## src/rtl/fu_branch_resolve.sv

```systemverilog
// fu_branch_resolve
// Consumer end of the branch FU result path. Acknowledges resolved branches,
// detects mispredicts against the fetch-time prediction, raises a one-shot
// fetch redirect, counts mispredicts, and buffers every result in a small
// FIFO that drains onto the CDB.
//
// Handshakes:
//   FU side : fu_ack is the combinational consume strobe. A result is taken
//             in the cycle where fu_result_valid && fu_ack; the FU must hold
//             a refused result (fu_ack=0) or drop it on squash.
//   CDB side: strict valid/ready. cdb_valid never depends on cdb_ready; the
//             head entry transfers on a clock edge where cdb_valid &&
//             cdb_ready, and cdb_* stay stable while cdb_valid && !cdb_ready.
module fu_branch_resolve #(
    parameter int XLEN  = 32,
    parameter int DEPTH = 2,
    parameter int CNT_W = 16
) (
    input  logic             clock,
    input  logic             reset,
    input  logic             squash,
    input  logic             fu_result_valid,
    input  logic             fu_take_branch,
    input  logic [XLEN-1:0]  fu_alu_result,
    input  logic [XLEN-1:0]  fu_npc,
    input  logic [4:0]       fu_dest_reg_idx,
    input  logic             fu_pred_taken,
    input  logic [XLEN-1:0]  fu_pred_target,
    output logic             fu_ack,
    output logic             cdb_valid,
    input  logic             cdb_ready,
    output logic [4:0]       cdb_dest_reg_idx,
    output logic [XLEN-1:0]  cdb_value,
    output logic             cdb_mispredict,
    output logic             redirect_valid,
    output logic [XLEN-1:0]  redirect_pc,
    output logic [CNT_W-1:0] mispredict_cnt,
    output logic             dbg_state
);

    localparam int PTR_W = (DEPTH > 1) ? $clog2(DEPTH) : 1;
    localparam int OCC_W = $clog2(DEPTH + 1);

    typedef enum logic {
        ST_RUN         = 1'b0,
        ST_WAIT_SQUASH = 1'b1
    } state_t;

    state_t state_q;
    state_t state_d;

    // FIFO storage and bookkeeping
    logic [4:0]       mem_dest  [DEPTH];
    logic [XLEN-1:0]  mem_value [DEPTH];
    logic             mem_mis   [DEPTH];
    logic [PTR_W-1:0] wr_ptr_q;
    logic [PTR_W-1:0] rd_ptr_q;
    logic [OCC_W-1:0] occ_q;

    logic             push;
    logic             pop;
    logic             fifo_blocked;
    logic             is_mispredict;
    logic [XLEN-1:0]  correct_pc;

    // Mispredict detection and the PC fetch should have used
    always_comb begin
        is_mispredict = (fu_take_branch != fu_pred_taken) ||
                        (fu_take_branch && (fu_alu_result != fu_pred_target));
        correct_pc    = fu_take_branch ? fu_alu_result : fu_npc;
    end

    // Acknowledge and FIFO push/pop strobes; a full FIFO still accepts when
    // its head leaves in the same cycle
    always_comb begin
        cdb_valid    = (occ_q != '0);
        pop          = cdb_valid && cdb_ready;
        fifo_blocked = (occ_q == OCC_W'(DEPTH)) && !pop;
        fu_ack       = fu_result_valid && !fifo_blocked &&
                       (state_q == ST_RUN) && !squash && !reset;
        push         = fu_ack;
    end

    // Present the head entry; zero while nothing is buffered
    always_comb begin
        cdb_dest_reg_idx = '0;
        cdb_value        = '0;
        cdb_mispredict   = 1'b0;
        if (cdb_valid) begin
            cdb_dest_reg_idx = mem_dest[rd_ptr_q];
            cdb_value        = mem_value[rd_ptr_q];
            cdb_mispredict   = mem_mis[rd_ptr_q];
        end
    end

    // Next state: an acked mispredict parks the unit until the ROB flushes
    always_comb begin
        state_d = state_q;
        if (squash) begin
            state_d = ST_RUN;
        end else if ((state_q == ST_RUN) && fu_ack && is_mispredict) begin
            state_d = ST_WAIT_SQUASH;
        end
    end

    // State register
    always_ff @(posedge clock or posedge reset) begin
        if (reset) begin
            state_q <= ST_RUN;
        end else begin
            state_q <= state_d;
        end
    end

    assign dbg_state = state_q;

    // FIFO payload write; contents are don't-care until pointed at by occ_q
    always_ff @(posedge clock) begin
        if (push) begin
            mem_dest[wr_ptr_q]  <= fu_dest_reg_idx;
            mem_value[wr_ptr_q] <= fu_npc;
            mem_mis[wr_ptr_q]   <= is_mispredict;
        end
    end

    // FIFO pointers and occupancy; squash empties the queue
    always_ff @(posedge clock or posedge reset) begin
        if (reset) begin
            wr_ptr_q <= '0;
            rd_ptr_q <= '0;
            occ_q    <= '0;
        end else if (squash) begin
            wr_ptr_q <= '0;
            rd_ptr_q <= '0;
            occ_q    <= '0;
        end else begin
            if (push) begin
                wr_ptr_q <= wr_ptr_q + PTR_W'(1);
            end
            if (pop) begin
                rd_ptr_q <= rd_ptr_q + PTR_W'(1);
            end
            if (push && !pop) begin
                occ_q <= occ_q + OCC_W'(1);
            end else if (pop && !push) begin
                occ_q <= occ_q - OCC_W'(1);
            end
        end
    end

    // One-cycle redirect pulse with the corrected PC held afterwards
    always_ff @(posedge clock or posedge reset) begin
        if (reset) begin
            redirect_valid <= 1'b0;
            redirect_pc    <= '0;
        end else if (squash) begin
            redirect_valid <= 1'b0;
        end else begin
            redirect_valid <= fu_ack && is_mispredict;
            if (fu_ack && is_mispredict) begin
                redirect_pc <= correct_pc;
            end
        end
    end

    // Saturating mispredict counter, survives squash
    always_ff @(posedge clock or posedge reset) begin
        if (reset) begin
            mispredict_cnt <= '0;
        end else if (fu_ack && is_mispredict && (mispredict_cnt != '1)) begin
            mispredict_cnt <= mispredict_cnt + CNT_W'(1);
        end
    end

endmodule

```

## config.mk

```make
export PLATFORM = asap7
export DESIGN_NAME = fu_branch_resolve
export DESIGN_NICKNAME = d
export VERILOG_FILES = /design/src/rtl/fu_branch_resolve.sv
export SDC_FILE = /design/constraint.sdc
export NUM_CORES = 1
export LEC_CHECK = 0
export BUFFER_PORTS_ARGS = -buffer_cell BUFx2_ASAP7_75t_R
export CORE_ASPECT_RATIO = 1.5
export CORE_MARGIN = 1
export CORE_UTILIZATION = 55
export CORNER = TC
export CTS_BUF_LIST = BUFx8_ASAP7_75t_R
export CTS_CLUSTER_SIZE = 14
export DETAILED_ROUTE_END_ITERATION = 10
export HOLD_SLACK_MARGIN = 2.0
export PLACE_DENSITY = 0.83
export RECOVER_POWER = 50
export SLEW_MARGIN = 5
export SYNTH_ARGS = -nofsm -noshare
export SYNTH_HDL_FRONTEND = slang
export SYNTH_SLANG_ARGS = --single-unit
```

## constraint.sdc

```tcl
# times in ps, capacitances in fF
create_clock -name clock -period 575 [get_ports clock]
set_input_delay 86.25 -clock clock [delete_from_list [all_inputs] [get_ports clock]]
set_output_delay 86.25 -clock clock [all_outputs]
set_load 2 [all_outputs]
```

## Yosys cells after proc, flatten, opt, wreduce, memory -nomap -nowiden

Memories as Yosys holds them, arrays and structs flattened.
Cells that the tools add are included.

| operators by class | value |
|---|---|
| bitwise gates (word level) | 2 |
| add/sub/neg operators | 5 |
| equality and inequality tests | 4 |
| mux-type cells | 16 |
| reductions and logical operators | 25 |

Operators with widths:

| kind | number |
|---|---|
| $mux W32 | 2 |
| $ne A32 B32 Y1 | 1 |
| $add A16 B1 Y16 const B | 1 |
| $ne A16 B16 Y1 const B | 1 |
| $logic_and A1 B1 Y1 | 13 |
| $mux W1 | 10 |
| $reduce_bool A2 Y1 | 4 |
| $mux W2 | 3 |
| $logic_not A1 Y1 | 5 |
| $mux W5 | 1 |
| $reduce_bool A3 Y1 | 1 |
| $add A1 B1 Y1 const B | 2 |
| $add A2 B1 Y2 const B | 1 |
| $eq A2 B2 Y1 const B | 1 |
| $not A1 Y1 | 2 |
| $reduce_and A2 Y1 | 1 |
| $sub A2 B1 Y2 const B | 1 |
| $logic_or A1 B1 Y1 | 1 |
| $ne A1 B1 Y1 | 1 |

| storage, ports and cells | value |
|---|---|
| memories | 3 |
| input port bits | 108 |
| register bits after elaboration | 54 |
| memory bits (writable) | 76 |
| logic and storage cells | 62 |
| output and inout port bits | 90 |

Memories:

| memory | words | width | read ports | clocked after Yosys merged registers in | wr ports | line | text |
|---|---|---|---|---|---|---|---|
| mem_value | 2 | 32 | 1 | 0 | 1 | 54 | `logic [XLEN-1:0] mem_value [DEPTH];` |
| mem_dest | 2 | 5 | 1 | 0 | 1 | 53 | `logic [4:0] mem_dest [DEPTH];` |
| mem_mis | 2 | 1 | 1 | 0 | 1 | 55 | `logic mem_mis [DEPTH];` |

## Depth between registers and ports, before layout

Gate-level depths: netlist of the first run.

| depth | value |
|---|---|
| depth after elaboration | 14 |
| gate-level depth with buffers | 8 |
| mapped depth without buffers | 7 |

## Worst setup path before layout of the first run

No wires, ideal clock.

| path | value |
|---|---|
| path kind | input-to-reg |
| start | input reset |
| end | register mispredict_cnt[12] |
| library setup time | 28.6 ps |
| path buffers | 1 |
| stages on the path | 7 |
| required time | 546.4 ps |
| path slack | 75.0 ps |
| data arrival time | 471.3 ps |
| path through | INVx1 > AND4x1 > AND2x4 > AND3x2 > BUFx6f > AND4x2 > XNOR2x1 |

| on the way | value |
|---|---|
| word-level cells in the longest chain between the ends | 4 |

Ends and longest elaborated chain:

| element | line | text |
|---|---|---|
| start, declared | 20 | `input logic reset,` |
| $logic_not A1 Y1 (no line) | n/a |  |
| $logic_and A1 B1 Y1 | 80 | `(state_q == ST_RUN) && !squash && !reset;` |
| via fu_ack | 29 | `output logic fu_ack,` |
| $logic_and A1 B1 Y1 (2 in series) | 170 | `end else if (fu_ack && is_mispredict && (mispredict_cnt != '1)) begin` |
| end signal, assigned | 171 | `mispredict_cnt <= mispredict_cnt + CNT_W'(1);` |
| end, declared | 37 | `output logic [CNT_W-1:0] mispredict_cnt,` |

The timed path passes the listed nets, and every way through them passes these cells.
A chain may end at the register's enable or synchronous reset.

## Final worst setup path of the first run

| path | value |
|---|---|
| start | register rd_ptr_q |
| end | output cdb_value[4] |

| on the way | value |
|---|---|
| word-level cells in the longest chain between the ends | 2 |

Ends and longest elaborated chain:

| element | line | text |
|---|---|---|
| start, declared | 57 | `logic [PTR_W-1:0] rd_ptr_q;` |
| start signal, assigned | 141 | `rd_ptr_q <= rd_ptr_q + PTR_W'(1);` |
| $mem_v2 Z2 W32 | n/a |  |
| $mux W32 | 89 | `if (cdb_valid) begin` |
| end, declared | 33 | `output logic [XLEN-1:0] cdb_value,` |

Every way passes these cells.

==> impl_summary.md, run 1 <==
Yosys
After synthesis, the largest area contributor takes up 22.1% of total cell area. Synthesis produced a netlist whose cell count is 779. Summing the areas of all compound-gate instances in the mapped netlist gives 21.0% of the synthesized area. The biggest area contributor in the post-synthesis netlist is DFFHQNx1_ASAP7_75t_R.

In the synthesized netlist the dominant register cell turns out to be DFFHQNx1_ASAP7_75t_R. After synthesis, the share of flip-flops with an asynchronous set or reset is 41.5%. The share of the synthesized netlist area taken by xor and xnor gates is under 10%. Sequential cells were found to cover between 40 and 50% of the synthesized design area. After synthesis the netlist holds a flip-flop and latch count of 130. After synthesis, the largest family of logic cells by area is simple AND/OR/NAND/NOR gates. The distinct cell type count after synthesis is 33. The average instance in the mapped netlist occupies 0.129 µm². For this run, the number of Yosys warnings is 1.

The summed instance area of the synthesized netlist is 100 µm². After synthesis, the cell types taking the most area are DFFHQNx1_ASAP7_75t_R 22%, DFFASRHQNx1_ASAP7_75t_R 20%, AO21x1_ASAP7_75t_R 9.7%. The fraction of the mapped netlist area in simple logic gates is between 20% and 30%. After Yosys synthesis, full adders, half adders and majority gates account for 0% of the synthesized area.

GRT
The global-route wire length before repair is around 3600 µm. The via count of the first global-routing pass is slightly above 7000. The aggregate global routing overflow is 0.

The global-route total usage across every layer is between 10% and 20%. Entering global routing, the biggest net connects 77 pins.

Worst setup path
Broken down by cell family, the worst path's largest delay share belongs to flip-flops. In this run the worst path has a maximum fanout of 21. The critical path contains buffers and inverters numbering 2 combined. Walking the worst path, the cells encountered are BUFx2 > NAND2x1 > OA211x2 > BUFx2. In this design, the stage delay of the slowest critical-path cell is 137 ps. Counting stages on the worst path, the most repeated cell is BUFx2_ASAP7_75t_R. The data arrival time of the critical path is 354 ps. The worst setup path is of the flip-flop to primary output kind. Data on the critical path is required at its endpoint by 489 ps. The worst setup path is captured at a primary output. Among all stages on the critical path, the largest delay is contributed by DFFASRHQNx1_ASAP7_75t_R. The worst setup path is launched from a flip-flop.

Finish
The count of filler cells inserted in the layout is 994. Of the cells placed in the final design, the portion with a size suffix greater than 1 is 41.9%. The relative area change from synthesis to final layout is 21.8%. The final antenna diode count is 0. The top cell types in the final layout, fill and taps aside, are 200 x BUFx2_ASAP7_75t_R, 117 x INVx1_ASAP7_75t_R, 111 x AO21x1_ASAP7_75t_R.

The most frequent standard cell in the layout excluding fill and tap cells is BUFx2_ASAP7_75t_R. The final net count is ~1100. The final core area utilization is 68.8%.

Route
The final antenna-violating net count is 0. The count of unresolved DRC violations after routing is 0. The routed length per instance is 1.98 µm. After detailed routing, the total wire length is 2270 µm. The first detailed-routing pass ran for 4 iterations. In this run, the number of DRC markers left after iteration 0 of detailed routing was between 100 and 150. Dividing the detail-routed via count by the number of cells gives 6.55.

The total vias in the final route is about 7500.

Run status
The final reports fail on slew limit. The run finished, with violations left.

Clocking
The number of hold buffers added after cts is 0. The insertion delay to the later sink of the worst-skew pair is 63 ps. The H-tree depth is 4. Once the clock tree was built, the resizer swapped 0 gates to a different size.

Clock-pin slew was measured on the worst setup and hold paths at roughly 16 ps. The clock net in this run drives a total of 130 sinks. The number of clock buffers added by TritonCTS is 17. After clock tree synthesis, the setup repair step added 0 buffers. The clock tree from TritonCTS is built. The maximum clock insertion buffer count is 2. Clock tree synthesis selected as its root buffer the cell BUFx8_ASAP7_75t_R.

Die
198 I/O pins were placed. Once the floorplan was initialized, standard cells occupied 56.5% of the core. After floorplanning, the core was sized to cover 178 µm².

The initialized floorplan defines 60 standard-cell rows. The vertical die dimension is 18.5 µm. The die boundary width is between 10 and 15 µm.

The die area is between 200 and 250 µm².

Timing
After layout, the minimum clock period comes to roughly 440 ps. The worst setup skew after layout is about 5.2 ps. The accumulated negative setup slack is 0 ps. The final-report max-slew violation count is 77. Setup violations remaining at the end of the flow were counted as 0.

The slew at the pin closest to its max-slew limit is 360 ps. Setup repair after global routing left no endpoint under its margin. The number of hold-slack violations in the final timing report was 0. Measured against its own limit, the worst slew margin works out to -12.3%.

The share of the cycle needed by the critical path after routing is 76.5%. Based on the critical path, the design can be clocked at up to 2270 MHz.

Placement
After legalization and detailed placement, the total HPWL measured between 1500 and 2000 µm. The final RePlAce weighted congestion is 0.559. The number of buffer cells added on primary ports is 197.

Worst hold path
The type of the worst min-delay path is input port to flip-flop.

Power and ir drop
Across the VDD grid, the largest voltage drop is 3.33 mV. The standby leakage power is between 100 and 150 nW. For this design the ratio of total power to cell area is around 6700 nW/µm².

Flow run
The max-capacitance violation count is 0.
-- where the power goes --
part           internal [W]  switching, W
Combinational      0.000114     0.0000952
Sequential         0.000343     0.0000377
Clock              0.000119      0.000104
-- synthesized netlist by cell type, drive strengths merged (2+ instances only) --
master	count
OR5	2
OR2	34
AND2	36
AO21	112
AND5	5
DFFHQN	76
AOI22	12
NOR2	79
OA211	40
OA22	3
DFFASRHQN	54
OA222	2
AND3	13
OR3	7
XNOR2	37
BUF	44
INV	115
OA21	36
OR4	2
NAND2	45
AND4	20
AOI21	2
-- worst reg2reg max path, delay by kind of cell, from the launching register on --
family,cells,stage delay [ps]
compound gates,1,30
buf+inv,2,176
flops,1,72
simple gates,3,123
-- final cells by class --
class | instances | area, µm² | share of cell area, %
Multi-Input combinational cell | 489 | 49.3 | 40.4
Sequential cell | 130 | 42.6 | 34.9
Timing Repair Buffer | 206 | 15.2 | 12.4
Inverter | 115 | 5.04 | 4.13
Tap cell | 120 | 3.50 | 2.86
Clock buffer | 19 | 3.32 | 2.72
Tie cell | 54 | 2.36 | 1.93
Clock inverter | 13 | 0.875 | 0.716
-- worst paths after layout --
kind	end	slack [ps]	start	depth (start not counted)
min reg2reg	mispredict_cnt[15]$_DFFE_PP0P_	61	mispredict_cnt[15]$_DFFE_PP0P_	1
max reg2reg	mem_value[1][14]$_DFFE_PP_	168	occ_q[0]$_DFFE_PP0P_	6
max in group asynchronous	redirect_pc[15]$_DFFE_PP0P_	416	reset	3
min in group asynchronous	occ_q[1]$_DFFE_PP0P_	93	reset	3
max	cdb_value[4]	135	rd_ptr_q$_DFFE_PP0P_	4
min	wr_ptr_q$_DFFE_PP0P_	37	squash	2
-- kinds of logic (layout without fill, tap and decap cells) --
kind of cell	Yosys count	after routing
and+or+nand+nor	244	244
AOI/OAI and AO/OA	208	208
buffers and inverters	159	353
DFF	130	130
xor gates and xnor gates	37	37
other	1	54
-- per-layer routing --
metal  vias to the layer above  global-route usage, %  routed length (µm)
M2                        3949                   24.1                 743
M4                         120                   5.12                 275
M5                           0                   4.24                 116
M6                           0                      0                   0
M1                        2939                      -                   -
M3                         502                   23.9                1130
M7                           -                      0                   0
-- state kept, by name, summed over array words and instances (netlist names) --
signal,count
mem_value,64
redirect_pc,32
mispredict_cnt,16
mem_dest,10
mem_mis,2
occ_q,2
dbg_state,1
rd_ptr_q,1
redirect_valid,1
wr_ptr_q,1
-- metrics by stage --
step           hold WS, ps  std cells  power (W)  worst slack (ps)  area, µm²
6_report              36.6       1146   0.000814               135        122
5_1_grt               33.6       1146   0.000838               123        122
4_1_cts               34.6       1146   0.000816               140        122
3_5_place_dp          60.5       1114   0.000597               117        118
3_3_place_gp          59.1       1114   0.000595               119        118
2_1_floorplan         56.6        832   0.000543              75.0        103
Note: power is estimated with default switching activity, not from simulation.
==> run 2, diff against run 1 <==
==> constraint.sdc (replaced) <==
# times in ps, capacitances in fF
create_clock -name clock -period 440 [get_ports clock]
set_input_delay 66 -clock clock [delete_from_list [all_inputs] [get_ports clock]]
set_output_delay 66 -clock clock [all_outputs]
set_load 2 [all_outputs]
==> run 2 against run 1 <==
The run now ends clean; critical path depth unchanged; via count grew 1.2%; sequential share of layout area about the same; final area hardly changed; sequential power up 30%; clock skew decreased by 0.52 ps; sequential cell count did not move.
==> impl_summary.md, run 2 (synthesized netlist as in run 1, its figures left out) <==
Run status
The flow ran to the end, and the final reports show no timing, DRC or antenna violations.

Route
Summed over all layers, the routed wires come to 2290 µm. In this run the remaining antenna-violating nets after routing total 0. After detailed routing, the average wire length per cell comes to 2.00 µm. The detailed-router iteration count before antenna repair is 3. In the routed design, unresolved DRC markers number 0. The routed layout has 7597 vias.

The detailed-route vias per instance is 6.62. After the first detailed-routing iteration, the DRC count stood at 166.

Timing
The worst setup skew after layout is 4.71 ps. The shortest period the worst path allows is 394 ps. Setup total negative slack on the finished layout was measured at 0 ps. Static timing analysis puts the maximum clock frequency at about 2500 MHz. Setup repair after global routing left no endpoint under its margin. After layout, the worst path uses 89.5% of the clock period. The final critical-path setup slack is 46.1 ps.

The number of hold-slack violations in the final timing report is 0. The slew at the pin closest to its max-slew limit is slightly below 300 ps. In this run the tightest slew margin relative to its limit is around a tenth. The final setup violation count is 0. The final-report max-slew violation count is 0.

Finish
The flip-flop count of the largest register after layout is 64. Leaving out fill and tap cells, the most frequent cell in the layout is BUFx2_ASAP7_75t_R. The count of filler cells inserted in the layout is 977. The final net count is 1122. In the layout the commonest cells are 202 x BUFx2_ASAP7_75t_R, 115 x INVx1_ASAP7_75t_R, 111 x AO21x1_ASAP7_75t_R. Counting flops per register, the top entry is mem_value. In the final layout, the share of cells above drive strength 1 is 42.2%. The final design instance area without fill is 122 µm². The final cell count without fillers is between 1000 and 1500. 0 antenna diodes ended up in the layout. The relative area change from synthesis to final layout is 21.9%.

The largest registers in the layout are mem_value: 64 flops, redirect_pc: 32 flops, mispredict_cnt: 16 flops.

Worst setup path
The type of the worst setup path is flip-flop to primary output. Data on the critical path arrives at its endpoint at roughly 330 ps. The type of origin of the critical path is a flip-flop. The largest fanout of any net on the critical path is 34. The register-to-register setup slack is 70 ps. The depth of the worst register-to-register path is 7. The kind of end point of the critical path is a primary output.

For the worst setup path, the data required time is 374 ps.

Placement
The number of placed cells counting well taps is 1115. The pre-CTS setup slack is 43.8 ps. The placed wire-length estimate after detailed placement is 1730 µm.

Once placement finished, the instance area stood at 118 µm². The final RePlAce weighted congestion is 0.571. Input and output buffers added on the ports amount to 197.

Die
The vertical die dimension is 18.5 µm. Measured along the x axis, the die boundary spans about 13 µm. The starting density of the core is about 57%.

The area of the core region is about 180 µm². In this run the core area contains 60 standard-cell rows. The die area is 242 µm².

The I/O pin count is 198.

Worst hold path
The cell count of the worst hold path is 2. The path class of the tightest hold or removal check is input port to flip-flop.

Power and ir drop
The worst supply voltage drop on vdd is roughly 4 mV. The clock network is responsible for 27.8% of the overall power. The share of power burned in registers is 46.5%. The internal power consumption is 0.000749 W. The part of the power in combinational logic is 25.7%. For this design the total switching power over the nets is 0.000319 W. Net switching is roughly 30% of the power. The standby leakage power is 101 nW. For this design the ratio of total power to cell area is 8720 nW/µm².

GRT
The via count of the first global-routing pass is 7236. The global-route total usage across every layer is 11.7%. Entering global routing, the biggest net connects 79 pins. The first global-routing pass estimated 3580 µm of wire. The aggregate global routing overflow is 0.

Clocking
For this design, the CTS-stage hold fixing added 0 buffers. The cell chosen for the clock root is BUFx8_ASAP7_75t_R. The insertion delay to the later sink of the worst-skew pair is between 60 and 70 ps.

Buffers inserted during clock tree synthesis total 17. TritonCTS built the clock tree. Post-CTS repair changed the size of 0 cells.

No sink is reached through more buffers than the 2 on the longest clock path. The number of setup buffers added after CTS is 0. The H-tree depth is 4. The clock-pin slew reported for the worst setup and hold paths after clock tree synthesis is 16 ps. The clock net in this run drives a total of 130 sinks.

Flow run
The tool flagged a number of max-cap violations equal to 0.
run 2: changes by cell type in the layout (fill, tap and decap cells not counted):
| cell | delta |
|---|---|
| BUFx2_ASAP7_75t_R | +2 |
| INVx4_ASAP7_75t_R | -1 |
| INVx1_ASAP7_75t_R | -2 |
| BUFx3_ASAP7_75t_R | -1 |
| BUFx8_ASAP7_75t_R | -1 |
| INVx5_ASAP7_75t_R | +3 |
| INVx2_ASAP7_75t_R | -1 |
| INVx3_ASAP7_75t_R | +2 |
run 2: final timing paths:
| kind | from | endpoint |
|---|---|---|
| worst max-delay path | occ_q[1]$_DFFE_PP0P_ | cdb_value[22] |
| worst min-delay path | squash | wr_ptr_q$_DFFE_PP0P_ |
| worst max register to register | mispredict_cnt[2]$_DFFE_PP0P_ | mispredict_cnt[10]$_DFFE_PP0P_ |
| worst min register to register | mispredict_cnt[15]$_DFFE_PP0P_ | mispredict_cnt[15]$_DFFE_PP0P_ |
| max in group asynchronous | reset | mispredict_cnt[13]$_DFFE_PP0P_ |
| min in group asynchronous | reset | redirect_pc[31]$_DFFE_PP0P_ |
run 2: worst max-delay path, cell delays in order (launching register included):
cell and delay [ps]:
DFFASRHQNx1_ASAP7_75t_R 85, NAND2x1_ASAP7_75t_R 50, BUFx3_ASAP7_75t_R 59, OA211x2_ASAP7_75t_R 40, BUFx2_ASAP7_75t_R 22
run 2: metal layers:
layer / global-route usage [%] / wire (µm) / part of all wire (%) / vias up
M1: - / - / - / 2943
M2: 24.3 / 733 / 32 / 4000
M3: 24.3 / 1160 / 51 / 539
M4: 4.94 / 292 / 13 / 115
M5: 3.77 / 105 / 4.6 / 0
M6: 0 / 0 / 0 / 0
M7: 0 / 0 / 0 / -
run 2: final cells by class:
cell class | count | area [µm²] | area share [%]
well taps | 120 | 3.50 | 2.86
tie cells | 54 | 2.36 | 1.93
clock inverters | 14 | 1.09 | 0.894
inverters | 115 | 5.04 | 4.12
clock buffers | 18 | 3.15 | 2.57
multi-input cells | 489 | 49.3 | 40.3
flip-flops and latches | 130 | 42.6 | 34.8
repair buffers | 207 | 15.2 | 12.4
run 2: stage by stage:
| step | hold slack (ps) | utilization (%) | total power (W) |
|---|---|---|---|
| floorplan | 56.6 | - | 0.000709 |
| global placement | 59.2 | 66.7 | 0.000776 |
| detailed placement | 59.6 | 66.7 | 0.000779 |
| CTS | 17.7 | 69.0 | 0.00107 |
| global route | 16.0 | 68.9 | 0.00110 |
| finish | 17.5 | 68.9 | 0.00107 |
run 2: power groups by stage:
stage	combinational [W]	sequential, W	clock [W]
final	0.000274	0.000497	0.000297
after global routing	0.000289	0.000501	0.000310
after CTS	0.000275	0.000497	0.000298
after detailed placement	0.000274	0.000506	0
after global placement	0.000271	0.000505	0
after floorplan	0.000207	0.000502	0
==> run 3, diff against run 2 <==
--- a/config.mk
+++ b/config.mk
@@ -15,7 +15,6 @@
 export DETAILED_ROUTE_END_ITERATION = 10
 export HOLD_SLACK_MARGIN = 2.0
 export PLACE_DENSITY = 0.83
-export RECOVER_POWER = 50
 export SLEW_MARGIN = 5
 export SYNTH_ARGS = -nofsm -noshare
 export SYNTH_HDL_FRONTEND = slang
==> run 3 against run 2 <==
Routed wire length hardly changed; hold slack better by 0.52 ps; clock skew barely moved; via count hardly changed; clock power is essentially flat; sequential share of layout area is 0.074 points lower; critical endpoint unchanged.
==> impl_summary.md, run 3 (synthesized netlist as in run 1, its figures left out) <==
Run status
The run finished with clean final reports.

Finish
The final net count is between 1000 and 1500. The count of filler cells inserted in the layout is 975. From synthesis to final layout, the design area changed by 22.1%.

The final design instance area without fill is roughly 120 µm². The proportion of layout cells with a drive suffix above 1 is 42.3%. The most frequent standard cell in the layout excluding fill and tap cells is BUFx2_ASAP7_75t_R.

The number of antenna diodes in the final layout is 0. The register with the most flip-flops in the layout has 64 of them. Registers take between 40 and 50 µm². In the layout the commonest cells are 197 x BUFx2_ASAP7_75t_R, 114 x INVx1_ASAP7_75t_R, 111 x AO21x1_ASAP7_75t_R. In the final layout, the multi-input gates occupy roughly 50 µm².

The largest registers in the layout are mem_value: 64 flops, redirect_pc: 32 flops, mispredict_cnt: 16 flops. The largest register by flop count is mem_value.

Die
The I/O pin count is 198. The total area inside the core boundary comes to between 150 and 200 µm². The die boundary width is 13.0 µm. The die area is 242 µm². The vertical die dimension is 18.5 µm. The number of cell rows is 60. For this configuration, the core starts out at a cell density of ~57%.

Placement
The count of buffers added on input and output ports is ~200. The pre-CTS setup slack is 43.8 ps. Once detailed placement completed, the half-perimeter wirelength came to approximately 1700 µm. After detailed placement, the total cell area comes to 118 µm². At the end of routability-driven placement, the weighted congestion stood at between 0.5 and 0.6.

Route
The routed length per instance is around 2.0 µm. The total vias in the final route is 7601. The detailed router finished its first iteration with between 100 and 150 violations. The detailed-route vias per instance is 6.63.

Wires add up to 2290 µm. The count of unresolved DRC violations after routing is 0. The first TritonRoute pass finished after 4 iterations. The final antenna-violating net count is 0.

Clocking
The clock-pin slew reported for the worst setup and hold paths after clock tree synthesis is 16 ps. The clock sink count is 130. The count of buffers added by post-CTS timing repair for setup is 0.

The cell chosen for the clock root is BUFx8_ASAP7_75t_R. At the later pin of the worst-skew pair, clock insertion delay measures 63 ps. Buffers inserted during clock tree synthesis total 17. The H-tree depth is 4. The number of hold buffers added after cts is 0. After clock tree synthesis, the repair step resized 0 gates. The clock passes through at most 2 buffers. TritonCTS built the clock tree.

Power and ir drop
The power density over the cells is 8710 nW/µm². The overall power consumption is 0.00107 W. IR analysis of the VDD net gives a maximum drop of 4.10 mV. The standby leakage power is a little over 100 nW.

Timing
The share of the cycle needed by the critical path after routing is 89.6%. The final-report max-slew violation count came to 0. The shortest period the worst path allows is 394 ps. The worst setup skew after layout is 4.73 ps.

The final setup violation count is 0. Setup repair after global routing left no endpoint under its margin. The number of hold-slack violations in the final timing report came to 0. The slew at the pin closest to its max-slew limit is 172 ps. In the post-route analysis, the smallest setup slack over all paths is 46.0 ps. Derived from the worst setup path, the maximum achievable clock frequency is 2540 MHz. Summed over all failing endpoints, the final setup total negative slack is 0 ps. On the final layout, the worst hold slack is 18.1 ps. The worst slew margin relative to its limit is a little under half.

Worst setup path
The type of the worst setup path is flip-flop to primary output. The data arrival time of the critical path is approximately 330 ps. The data required time of the critical path is 374 ps. The type of origin of the critical path is a flip-flop.

The worst setup path is captured at a primary output. In this run the worst path has a maximum fanout of 34.

Worst hold path
The tightest min-delay check is of the input port to flip-flop type.

GRT
The global-route total usage across every layer is a little under an eighth. The aggregate global routing overflow is 0. The largest net degree at the start of global routing is 79. The first global-routing pass estimated approximately 3600 µm of wire. The via count of the first global-routing pass was 7236.

Flow run
The max-capacitance violation count is 0.
## run 3: final timing paths
kind	from	endpoint	slack, ps	cells after the start
setup / recovery	occ_q[1]$_DFFE_PP0P_	cdb_value[22]	46	4
max in group asynchronous	reset	mispredict_cnt[13]$_DFFE_PP0P_	338	3
hold / removal	squash	wr_ptr_q$_DFFE_PP0P_	18	2
min in group asynchronous	reset	redirect_pc[31]$_DFFE_PP0P_	52	3
setup reg to reg	mispredict_cnt[2]$_DFFE_PP0P_	mispredict_cnt[10]$_DFFE_PP0P_	72	7
hold reg to reg	mispredict_cnt[15]$_DFFE_PP0P_	mispredict_cnt[15]$_DFFE_PP0P_	59	1
## run 3: critical path, cell delays in order (launching register included)
cell	delay (ps)
DFFASRHQNx1_ASAP7_75t_R	85
NAND2x1_ASAP7_75t_R	50
BUFx3_ASAP7_75t_R	59
OA211x2_ASAP7_75t_R	40
BUFx2_ASAP7_75t_R	22
## run 3: per-stage QoR
stage               utilization [%]  std cells
floorplan                         -        832
global placement               66.7       1115
detailed placement             66.7       1115
CTS                            69.0       1147
global route                   69.0       1147
finish                         69.0       1147
## run 3: layer usage
metal	up-vias	routed length, µm	part of all wire, %	global-route usage (%)
M1	2944	-	-	-
M2	4024	733	32	24.3
M3	524	1170	51	24.3
M4	109	290	13	4.94
M5	0	104	4.5	3.77
M6	0	0	0	0
M7	-	0	0	0
## run 3: where the power goes
| group | switching [W] | internal (W) |
|---|---|---|
| Clock | 0.000146 | 0.000151 |
| Combinational | 0.000125 | 0.000149 |
| Sequential | 0.0000483 | 0.000448 |
## run 3: layout make-up
class	instances	share of cell area, %
multi-input combinational	489	40.3
sequential	130	34.8
timing repair buffer	207	12.6
inverter	115	4.13
tap	120	2.85
clock buffer	18	2.57
tie	54	1.93
clock inverter	14	0.892
